File: src/rtl/ddr5_bank_responder.sv
// ddr5_bank_responder: DRAM-side bank-state and timing model for one DDR5 rank.
// It tracks open/closed state, the latched row and timing counters for every
// bank (bank groups x banks). It returns read bursts, checks the presence of
// write beats, and reports illegal or early commands as a registered
// one-cycle pulse carrying a code.
//
// Ports:
//   clock, reset_n           sole clock (posedge); asynchronous active-low reset
//   cmd_valid, cmd           command strobe and opcode:
//                            0 NOP, 1 ACT, 2 RD, 3 WR, 4 PRE, 5 REF, 6/7 NOP
//   cmd_bg, cmd_ba           target bank group / bank
//   cmd_row, cmd_col         row (ACT) / column (RD, WR)
//   wr_data_valid, wr_data   write beat strobe; the data content is ignored
//   rd_data_valid, rd_data   read beat, zero-extended {bg, ba, row, col, beat}
//   bank_open                per-bank open flag, indexed by {bg, ba}
//   viol, viol_code          violation pulse and its code (lowest code wins)
//   viol_count               only with DDR5_VIOL_COUNT_EN defined: saturating
//                            count of viol pulses
//
// Timing counters hold N-1 after a command with constraint N. They decrement
// to zero, so a follow-on command is legal in the first cycle its counter
// reads zero, which is exactly T+N.

module ddr5_bank_state #(
  parameter int ROW_BITS = 16,
  parameter int T_RCD    = 39,
  parameter int T_RAS    = 76,
  parameter int T_RP     = 39,
  parameter int T_RTP    = 18,
  parameter int T_WREC   = 118   // WR to PRE: T_CWD + T_BURST + T_WR
) (
  input  logic                clock,
  input  logic                reset_n,
  input  logic                act,
  input  logic                pre,
  input  logic                rd,
  input  logic                wr,
  input  logic [ROW_BITS-1:0] row_in,
  output logic                is_open,
  output logic [ROW_BITS-1:0] row,
  output logic                rcd_ok,
  output logic                ras_ok,
  output logic                rp_ok,
  output logic                rtp_ok,
  output logic                wr_ok
);
  localparam logic [8:0] L_RCD = 9'(T_RCD - 1);
  localparam logic [8:0] L_RAS = 9'(T_RAS - 1);
  localparam logic [8:0] L_RP  = 9'(T_RP - 1);
  localparam logic [8:0] L_RTP = 9'(T_RTP - 1);
  localparam logic [8:0] L_WR  = 9'(T_WREC - 1);

  logic [8:0] rcd_cnt, ras_cnt, rp_cnt, rtp_cnt, wr_cnt;

  function automatic logic [8:0] dec(input logic [8:0] c);
    return (c == 9'd0) ? 9'd0 : c - 9'd1;
  endfunction

  assign rcd_ok = (rcd_cnt == 9'd0);
  assign ras_ok = (ras_cnt == 9'd0);
  assign rp_ok  = (rp_cnt  == 9'd0);
  assign rtp_ok = (rtp_cnt == 9'd0);
  assign wr_ok  = (wr_cnt  == 9'd0);

  always_ff @(posedge clock or negedge reset_n) begin
    if (!reset_n) begin
      is_open <= 1'b0;
      row     <= '0;
      rcd_cnt <= '0;
      ras_cnt <= '0;
      rp_cnt  <= '0;
      rtp_cnt <= '0;
      wr_cnt  <= '0;
    end else begin
      rcd_cnt <= act ? L_RCD : dec(rcd_cnt);
      ras_cnt <= act ? L_RAS : dec(ras_cnt);
      rp_cnt  <= pre ? L_RP  : dec(rp_cnt);
      rtp_cnt <= rd  ? L_RTP : dec(rtp_cnt);
      wr_cnt  <= wr  ? L_WR  : dec(wr_cnt);
      if (act) begin
        is_open <= 1'b1;
        row     <= row_in;
      end else if (pre) begin
        is_open <= 1'b0;
      end
    end
  end
endmodule

module ddr5_bank_responder #(
  parameter int BG_BITS  = 3,
  parameter int BA_BITS  = 2,
  parameter int ROW_BITS = 16,
  parameter int COL_BITS = 10,
  parameter int DATA_W   = 64,
  parameter int T_RCD    = 39,
  parameter int T_RAS    = 76,
  parameter int T_RP     = 39,
  parameter int T_RTP    = 18,
  parameter int T_CL     = 40,
  parameter int T_CWD    = 38,
  parameter int T_BURST  = 8,
  parameter int T_WR     = 72,
  parameter int T_RFC    = 295
) (
  input  logic                              clock,
  input  logic                              reset_n,
  input  logic                              cmd_valid,
  input  logic [2:0]                        cmd,
  input  logic [BG_BITS-1:0]                cmd_bg,
  input  logic [BA_BITS-1:0]                cmd_ba,
  input  logic [ROW_BITS-1:0]               cmd_row,
  input  logic [COL_BITS-1:0]               cmd_col,
  input  logic                              wr_data_valid,
  input  logic [DATA_W-1:0]                 wr_data,
  output logic                              rd_data_valid,
  output logic [DATA_W-1:0]                 rd_data,
  output logic [(1<<(BG_BITS+BA_BITS))-1:0] bank_open,
  output logic                              viol,
  output logic [3:0]                        viol_code
`ifdef DDR5_VIOL_COUNT_EN
  ,
  output logic [15:0]                       viol_count
`endif
);
  localparam int NB = 1 << (BG_BITS + BA_BITS);

  localparam logic [8:0] L_RFC    = 9'(T_RFC - 1);
  localparam logic [8:0] L_RD_BUS = 9'(T_CL + T_BURST - 1);
  localparam logic [8:0] L_WR_BUS = 9'(T_CWD + T_BURST - 1);
  // Burst position counts cycles since the RD/WR edge (1 on the next edge).
  // Read beats are launched one edge early because rd_data is registered.
  localparam logic [8:0] RD_FIRST = 9'(T_CL - 1);
  localparam logic [8:0] RD_LAST  = 9'(T_CL + T_BURST - 2);
  localparam logic [8:0] WR_FIRST = 9'(T_CWD);
  localparam logic [8:0] WR_LAST  = 9'(T_CWD + T_BURST - 1);

  function automatic logic [8:0] dec(input logic [8:0] c);
    return (c == 9'd0) ? 9'd0 : c - 9'd1;
  endfunction

  logic [BG_BITS+BA_BITS-1:0] sel;
  logic [NB-1:0]              sel_oh;
  logic is_act, is_rd, is_wr, is_pre, is_ref;
  logic act_go, rd_go, wr_go, pre_go, ref_go, cmd_bad;

  logic [NB-1:0]               open_v, rcd_ok_v, ras_ok_v, rp_ok_v, rtp_ok_v, wr_ok_v;
  logic [NB-1:0][ROW_BITS-1:0] row_v;
  logic                        s_open;
  logic [ROW_BITS-1:0]         s_row;

  logic [8:0] rfc_cnt, bus_cnt, bus_pos, bus_last;
  logic       bus_act, bus_is_rd, rd_beat, wr_exp, beat_err;
  logic [BG_BITS-1:0]  rd_bg;
  logic [BA_BITS-1:0]  rd_ba;
  logic [ROW_BITS-1:0] rd_row;
  logic [COL_BITS-1:0] rd_col;
  logic [3:0]          beat;

  logic [11:1] flags;
  logic [3:0]  code_nxt;
  logic        unused_wr_data;

  assign unused_wr_data = ^wr_data;

  assign sel    = {cmd_bg, cmd_ba};
  assign sel_oh = NB'(1) << sel;
  assign is_act = cmd_valid && (cmd == 3'b001);
  assign is_rd  = cmd_valid && (cmd == 3'b010);
  assign is_wr  = cmd_valid && (cmd == 3'b011);
  assign is_pre = cmd_valid && (cmd == 3'b100);
  assign is_ref = cmd_valid && (cmd == 3'b101);

  for (genvar i = 0; i < NB; i++) begin : g_bank
    ddr5_bank_state #(
      .ROW_BITS(ROW_BITS), .T_RCD(T_RCD), .T_RAS(T_RAS), .T_RP(T_RP),
      .T_RTP(T_RTP), .T_WREC(T_CWD + T_BURST + T_WR)
    ) u_bank (
      .clock   (clock),
      .reset_n (reset_n),
      .act     (act_go & sel_oh[i]),
      .pre     (pre_go & sel_oh[i]),
      .rd      (rd_go  & sel_oh[i]),
      .wr      (wr_go  & sel_oh[i]),
      .row_in  (cmd_row),
      .is_open (open_v[i]),
      .row     (row_v[i]),
      .rcd_ok  (rcd_ok_v[i]),
      .ras_ok  (ras_ok_v[i]),
      .rp_ok   (rp_ok_v[i]),
      .rtp_ok  (rtp_ok_v[i]),
      .wr_ok   (wr_ok_v[i])
    );
  end

  assign bank_open = open_v;
  assign s_open    = open_v[sel];
  assign s_row     = row_v[sel];

  // Data-bus window of the single outstanding burst.
  assign bus_last = bus_is_rd ? RD_LAST : WR_LAST;
  assign rd_beat  = bus_act &&  bus_is_rd && (bus_pos >= RD_FIRST) && (bus_pos <= RD_LAST);
  assign wr_exp   = bus_act && !bus_is_rd && (bus_pos >= WR_FIRST) && (bus_pos <= WR_LAST);
  assign beat_err = (wr_data_valid != wr_exp);
  assign beat     = 4'(bus_pos - RD_FIRST);

  always_comb begin
    flags     = '0;
    flags[10] = beat_err;
    if (is_act) begin
      flags[2] = s_open;
      flags[5] = !rp_ok_v[sel];
      flags[8] = (rfc_cnt != 9'd0);
    end
    if (is_rd || is_wr) begin
      flags[1] = !s_open;
      flags[3] = !rcd_ok_v[sel];
      flags[8] = (rfc_cnt != 9'd0);
      flags[9] = (bus_cnt != 9'd0);
    end
    // PRE to a closed bank is a plain NOP.
    if (is_pre && s_open) begin
      flags[4] = !ras_ok_v[sel];
      flags[6] = !rtp_ok_v[sel];
      flags[7] = !wr_ok_v[sel];
      flags[8] = (rfc_cnt != 9'd0);
    end
    if (is_ref) begin
      flags[8]  = (rfc_cnt != 9'd0);
      flags[11] = |open_v;
    end
  end

  always_comb begin
    code_nxt = '0;
    for (int i = 11; i >= 1; i--)
      if (flags[i]) code_nxt = 4'(i);
  end

  // A beat error alone does not drop the command issued in the same cycle.
  assign cmd_bad = (|flags[9:1]) || flags[11];
  assign act_go  = is_act && !cmd_bad;
  assign rd_go   = is_rd  && !cmd_bad;
  assign wr_go   = is_wr  && !cmd_bad;
  assign pre_go  = is_pre && s_open && !cmd_bad;
  assign ref_go  = is_ref && !cmd_bad;

  always_ff @(posedge clock or negedge reset_n) begin
    if (!reset_n) begin
      rfc_cnt       <= '0;
      bus_cnt       <= '0;
      bus_pos       <= '0;
      bus_act       <= 1'b0;
      bus_is_rd     <= 1'b0;
      rd_bg         <= '0;
      rd_ba         <= '0;
      rd_row        <= '0;
      rd_col        <= '0;
      rd_data_valid <= 1'b0;
      rd_data       <= '0;
      viol          <= 1'b0;
      viol_code     <= '0;
    end else begin
      rfc_cnt       <= ref_go ? L_RFC : dec(rfc_cnt);
      viol          <= |flags;
      viol_code     <= code_nxt;
      rd_data_valid <= rd_beat;
      rd_data       <= rd_beat ? DATA_W'({rd_bg, rd_ba, rd_row, rd_col, beat}) : '0;
      if (rd_go || wr_go) begin
        bus_cnt   <= rd_go ? L_RD_BUS : L_WR_BUS;
        bus_act   <= 1'b1;
        bus_is_rd <= rd_go;
        bus_pos   <= 9'd1;
        rd_bg     <= cmd_bg;
        rd_ba     <= cmd_ba;
        rd_row    <= s_row;
        rd_col    <= cmd_col;
      end else begin
        bus_cnt <= dec(bus_cnt);
        if (bus_act) begin
          bus_pos <= bus_pos + 9'd1;
          if (bus_pos == bus_last) bus_act <= 1'b0;
        end
      end
    end
  end

`ifdef DDR5_VIOL_COUNT_EN
  always_ff @(posedge clock or negedge reset_n) begin
    if (!reset_n)
      viol_count <= '0;
    else if ((|flags) && (viol_count != 16'hFFFF))
      viol_count <= viol_count + 16'd1;
  end
`endif
endmodule
File: config.mk
export PLATFORM = asap7
export DESIGN_NAME = ddr5_bank_responder
export DESIGN_NICKNAME = d
export VERILOG_FILES = /design/src/rtl/ddr5_bank_responder.sv
export SDC_FILE = /design/constraint.sdc
export NUM_CORES = 2
export LEC_CHECK = 0
export BUFFER_PORTS_ARGS = -buffer_cell BUFx2_ASAP7_75t_R
export CORE_ASPECT_RATIO = 1.4
export CORE_MARGIN = 1.2
export CORE_UTILIZATION = 50
export CORNER = BC
export DETAILED_ROUTE_END_ITERATION = 7
export GPL_ROUTABILITY_DRIVEN = 0
export PLACE_DENSITY_LB_ADDON = 0.15
export SETUP_SLACK_MARGIN = 2.0
export SLEW_MARGIN = 15
export SYNTH_ARGS = -nofsm -noshare
export SYNTH_HDL_FRONTEND = slang
export SYNTH_SLANG_ARGS = --single-unit
export TNS_END_PERCENT = 100
File: constraint.sdc
# times in ps, capacitances in fF
create_clock -name clock -period 474 [get_ports clock]
set_input_delay 23.7 -clock clock [delete_from_list [all_inputs] [get_ports clock]]
set_output_delay 23.7 -clock clock [all_outputs]
set_load 2 [all_outputs]
After elaboration in Yosys (flattened, before gate mapping)
Cells that the tools add are included.
{"block": "classes", "shifts": 1, "n_eq_ne": 7, "n_reduce_logical": 228, "n_bitwise": 128, "mux": 431, "n_addsub": 164, "order_cmp": 5}
{"cell": "$mux 9", "count": 326}
{"cell": "$logic_not 9->1", "count": 162}
{"cell": "$sub 9x1->9 const B", "count": 162}
{"cell": "$and 1x1->1", "count": 128}
{"cell": "$mux 1", "count": 81}
{"cell": "$bmux 16 s5", "count": 1}
{"cell": "$reduce_bool 2->1", "count": 33}
{"cell": "$mux 4", "count": 11}
{"cell": "$mux 35", "count": 1}
{"cell": "$reduce_or 32->1", "count": 1}
{"cell": "$shl 1x5->32 const A", "count": 1}
{"cell": "$bmux 1 s5", "count": 6}
{"cell": "$ge 9x6->1 const B", "count": 2}
{"cell": "$le 9x6->1 const B", "count": 2}
{"cell": "$reduce_bool 9->1", "count": 2}
{"cell": "$logic_and 1x1->1", "count": 17}
{"cell": "$mux 16", "count": 1}
{"cell": "$reduce_or 11->1", "count": 1}
{"cell": "$add 9x1->9 const B", "count": 1}
{"cell": "$eq 9x6->1", "count": 1}
{"cell": "$reduce_or 9->1", "count": 1}
{"cell": "$logic_not 1->1", "count": 8}
{"cell": "$eq 3x2->1 const B", "count": 2}
{"cell": "$eq 3x3->1 const B", "count": 2}
{"cell": "other kinds (7)", "count": 11}
{"block": "totals", "ff_bits": 2085, "output_inout_bits": 102}

Longest topological paths before layout
{"block": "depth", "depth_word": 15, "depth_mapped": 15, "mapped_depth_nobuf": 9}

Cells and area by module
Synthesis repeated with hierarchy kept, for this count alone.
{"block": "unflattened", "cells_unflattened": 10705, "area_unflattened_um2": 1643.880}
{"mod": "ddr5_bank_state", "area_each_um2": 45.388, "instances": 32, "cells_per_inst": 282}
{"mod": "ddr5_bank_responder", "area_each_um2": 191.479, "instances": 1, "cells_per_inst": 1681}

Worst setup path before layout
No wires, ideal clock.
{"block": "synth_path", "path_type": "register to register", "from": "register g_bank[17].u_bank.rtp_cnt[0]", "to": "register g_bank[12].u_bank.row[10]", "path_buffers": 4, "stages_incl_launch_ff": 14, "arrival_time_ps": 336.1, "required_time_ps": 458.8, "setup_slack_ps": 122.7, "cell_sequence": "DFFASRHQNx1 AND4x1 AND4x1 AND3x1 BUFx3 OA21x2 AND5x1 OAI22x1 OA21x2 BUFx3 OR4x1 BUFx2 BUFx2 AOI21x1"}
{"block": "synth_via", "elab_chain_len": 10}
{"element": "from (decl)", "line": "53", "source": "logic [8:0] rcd_cnt, ras_cnt, rp_cnt, rtp_cnt, wr_cnt;"}
{"element": "from (signal assigned)", "line": "78", "source": "rtp_cnt <= rd ? L_RTP : dec(rtp_cnt);"}
{"element": "$logic_not 9->1", "line": "62", "source": "assign rtp_ok = (rtp_cnt == 9'd0);"}
{"element": "$bmux 1 s5", "line": "224", "source": "flags[6] = !rtp_ok_v[sel];"}
{"element": "$mux 1 (implied by the code)", "line": "224"}
{"element": "$logic_not 1->1", "line": "224"}
{"element": "$mux 3", "line": "222", "source": "if (is_pre && s_open) begin"}
{"element": "$reduce_or 9->1", "line": "241", "source": "assign cmd_bad = (|flags[9:1]) || flags[11];"}
{"element": "$logic_or 1x1->1", "line": "241"}
{"element": "$logic_not 1->1", "line": "242", "source": "assign act_go = is_act && !cmd_bad;"}
{"element": "$logic_and 1x1->1", "line": "242"}
{"element": "$and 1x1->1", "line": "181", "source": ".act (act_go & sel_oh[i]),"}
{"element": "to (signal assigned)", "line": "82", "source": "row <= row_in;"}
{"element": "to (decl)", "line": "40", "source": "output logic [ROW_BITS-1:0] row,"}
Every way passes these cells. The select of a mux whose other input is x is not followed.
A chain may end at the register's enable or synchronous reset.

Final worst setup path
{"block": "layout_path", "from": "register g_bank[5].u_bank.ras_cnt[0]", "to": "register g_bank[25].u_bank.row[12]"}
{"block": "layout_via", "elab_chain_len": 10}
{"element": "from (decl)", "line": "53"}
{"element": "from (signal assigned)", "line": "76", "source": "ras_cnt <= act ? L_RAS : dec(ras_cnt);"}
{"element": "$logic_not 9->1", "line": "60", "source": "assign ras_ok = (ras_cnt == 9'd0);"}
{"element": "$bmux 1 s5", "line": "223", "source": "flags[4] = !ras_ok_v[sel];"}
{"element": "$mux 1 (implied by the code)", "line": "223"}
{"element": "$logic_not 1->1", "line": "223"}
{"element": "$mux 1", "line": "222"}
{"element": "$reduce_or 9->1", "line": "241"}
{"element": "$logic_or 1x1->1", "line": "241"}
{"element": "$logic_not 1->1", "line": "242"}
{"element": "$logic_and 1x1->1", "line": "242"}
{"element": "$and 1x1->1", "line": "181"}
{"element": "to (signal assigned)", "line": "82"}
{"element": "to (decl)", "line": "40"}
Every way passes these cells. The select of a mux whose other input is x is not followed.

==> metrics.md <==
| Metric | Value |
|---|---|
| Post-route DRC | 0 |
| DR vias | 110000 |
| Worst Setup SP | g_bank[5].u_bank.ras_cnt[0] |
| Starting density of the core | 0.503 |
| Dpl cell area | 1680 um^2 |
| Path type of the worst setup path | flip-flop to flip-flop |
| Syn Std Cell Area | 1570 um^2 |
| Slew margin rel. | 0.0498 |
| R2R cell count | 11 |
| First-pass GRT wire length | 59000 um |
| Worst Path Max Fanout | 45 |
| Hold Path End | viol |
| WHS | 20.8 ps |
| Core area | 3130 um^2 |
| Top Ports | 204 |
| RSZ-0062 raised after global routing | false |
| Max-cap violations | 0 |
| Post-synth ARST share | 1.00 |
| Critical Path AT | 536 ps |
| CP startpoint kind | flip-flop |
| CP max stage delay | 55 ps |
| HP Start | wr_data_valid |
| Syn Inst Count | 9677 |
| Hold Vio Cnt, Final | 0 |
| Leakage | 943 nW |
| Clock-pin slew on the worst setup and hold paths | 24 ps |
| Nets | 12000 |
| Post-CTS Resized | 0 |
| Critical Path Sink Type | flip-flop |
| Area contributors post-synth | DFFASRHQNx1 (50%), XNOR2x2 (6.2%), AOI21x1 (6.2%) |
| Pins Over Slew Limit | 0 |
| Clk buf depth | 3 |
| Total clock sinks | 2084 |
| Critical R2R Launch | g_bank[5].u_bank.ras_cnt[0] |
| Port bufs | 109 |
| CTS H-tree lvls | 3 |
| Root buffer cell | BUFx16f |
| Cell mode on critical path | AND4x1 |
| Fill count | 15200 |
| #FFs+latches synth | 2084 |
| Avg WL per Cell | 3.21 um |
| CTS tree | built |
| Max Clock Skew | 17.2 ps |
| Std-Cell Rows | 245 |
| Register area share after synthesis | 0.502 |
| Part of the cycle the worst path needs | 0.982 |
| Worst IR drop on VDD | 0.00736 V |
| Die H | 68.8 um |
| Cell area after layout | 1750 um^2 |
| PwrDens | 14800 nW/um^2 |
| Congestion Overflow GR | 0 |
| Yosys top cell by area | DFFASRHQNx1 |
| Final setup violating endpoints | 0 |
| Worst-path cell chain | AND4x1 > AND4x1 > NAND3x1 > AOI211x1 > OA211x2 > OR4x1 > AND5x2 > BUFx6f > BUFx6f > AND4x1 > AOI21x1 |
| Die Wd | 49.8 um |
| Vias per cell | 8.75 |
| Initial DRC Count | 2788 |
| Avg Synthesized Cell Area | 0.163 um^2 |
| CP Data Required Time | 544 ps |
| Reg2reg end | g_bank[25].u_bank.row[12] |
| Uppermost routed layer | M7 |
| HP Class | primary input to flip-flop |
| M4 wire length | 5040 um |
| Wl on M2 | 12500 um |
| M3 wire length | 21400 um |
| Final setup TNS | 0 ps |
| Hold path depth | 6 |
| WL final | 40400 um |
| Total CTS buffers | 103 |
| Largest net degree at the start of global routing | 119 |
| Syn. warnings | 1 |
| Global Route Usage Sum | 0.137 |
| Outcome | finished clean |
| Cell at the slowest stage of the critical path | DFFASRHQNx1 |
| Ant diodes | 0 |
| Crit path time final | 466 ps |
| Ys flop type | DFFASRHQNx1 |
| Clk Latency, worst-skew pair | 98 ps |
| Vias in the first global route | 97400 |
| Yosys cell types | 48 |
| Area delta synth->final | 11.2% |
| Yosys top cell area share | 0.502 |
| ANT nets after route | 0 |
| DP HPWL | 28000 um |
| Slack of the worst reg-to-reg path | 8 ps |
| Die area | 3430 um^2 |
| TritonRoute pass-1 iters | 6 |
| Share of cells above drive strength 1 | 0.245 |
| Least-Margin Pin Slew | 304 ps |
| Fmax | 2150 MHz |
[flip-flops by register name, indices dropped and copies added (netlist names), 9 cells and up]
| signal | flops |
|---|---|
| g_bank.u_bank.ras_cnt | 288 |
| g_bank.u_bank.row | 512 |
| g_bank.u_bank.wr_cnt | 288 |
| g_bank.u_bank.rcd_cnt | 288 |
| rd_col | 10 |
| g_bank.u_bank.rp_cnt | 288 |
| bus_pos | 9 |
| rfc_cnt | 9 |
| g_bank.u_bank.rtp_cnt | 288 |
| bus_cnt | 9 |
| rd_data | 34 |
| g_bank.u_bank.is_open | 32 |
| rd_row | 16 |
[per-layer routing]
metal | vias to the layer above | track usage
M1 | 36900 | -
M2 | 64300 | 0.299
M3 | 8021 | 0.301
M4 | 667 | 0.0347
M5 | 24 | 0.0307
M6 | 10 | 0.0000360
M7 | - | 0.00114
[cells in the mapped netlist (114+ instances only)]
| cell type | count |
|---|---|
| AND4x1 | 704 |
| NAND3x1 | 114 |
| XNOR2x2 | 610 |
| BUFx3 | 158 |
| OAI21x1 | 188 |
| AND2x2 | 502 |
| OA21x2 | 342 |
| INVx1 | 298 |
| DFFASRHQNx1 | 2084 |
| AND3x1 | 1089 |
| AOI21x1 | 831 |
| OR2x2 | 164 |
| NOR2x1 | 188 |
| NAND2x1 | 246 |
| AO21x1 | 599 |
| OA211x2 | 170 |
| BUFx2 | 532 |
[critical path: cells and delay by family (launching register included)]
| kind | cells | cell delay [ps] |
|---|---|---|
| compound gates | 3 | 101 |
| buf+inv | 2 | 47 |
| flops | 1 | 55 |
| simple gates | 6 | 202 |
[final cells by class]
class                   count  area (um^2)  area share
repair buffers            664         61.0      0.0348
multi-input cells        6595          718       0.410
clock buffers             145         52.9      0.0302
clock inverters            48         5.18     0.00296
well taps                 613         17.9      0.0102
flip-flops and latches   2084          790       0.451
tie cells                2114         92.5      0.0528
inverters                 299         13.2     0.00751
[worst max path at each step]
stage | to | slack, ps | depth (start not counted)
6_report | g_bank[25].u_bank.row[12] | 8 | 11
3_3_place_gp | g_bank[1].u_bank.rcd_cnt[8] | 15 | 14
4_1_cts | g_bank[2].u_bank.ras_cnt[8] | 26 | 12
3_5_place_dp | g_bank[0].u_bank.rcd_cnt[8] | 14 | 12
2_1_floorplan | g_bank[12].u_bank.row[10] | 123 | 13
5_1_grt | g_bank[31].u_bank.row[8] | 4 | 11
[cell families (layout without fill, tap and decap cells)]
kind of cell	after synthesis	after routing	share of synthesized area
and+or+nand+nor	3426	3426	0.207
AOI/OAI and AO/OA	2446	2446	0.175
DFF	2084	2084	0.502
buffers and inverters	996	1156	0.0423
xor gates and xnor gates	723	723	0.0737
other	2	2114	0.0000556
[timing repair]
action,4_1_cts,5_1_grt
setup buffers,0,0
hold buffers,189,0
endpoints found under the hold margin,889,0
[layout by cell type (no fill, tap or decap), drive strengths merged, types with 8 or more instances in the layout]
cell	n
AND3	1089
DFFASRHQN	2084
OR2	164
AOI211	77
OA21	342
NOR2	189
INV	343
NOR3	10
AO22	47
AOI221	8
OA222	33
AO221	23
AOI21	831
BUF	809
OAI21	188
AO32	17
OA211	170
AO21	599
AND5	92
OAI22	11
XOR2	113
NAND2	246
OR5	81
AND4	704
TIELO	30
OR3	114
XNOR2	610
AOI22	8
AND2	503
TIEHI	2084
OR4	120
NAND3	114
OA22	79
[power by group]
group	switching (mW)	internal, mW	leakage, nW
Sequential	2.33	9.11	249
Combinational	3.17	5.38	637
Clock	2.43	3.42	57.6
[metrics by stage]
step                      setup slack, ps  cells  utilization  total power, mW
final                                8.50  12600        0.559             25.8
after global routing                 3.75  12600        0.559             26.5
after CTS                            26.0  12600        0.559             25.8
after detailed placement             14.1  12200        0.536             20.0
after global placement               15.5  12200        0.536             19.8
after floorplan                       123  11800            -             19.0
Note: power is estimated with default switching activity, not from simulation.
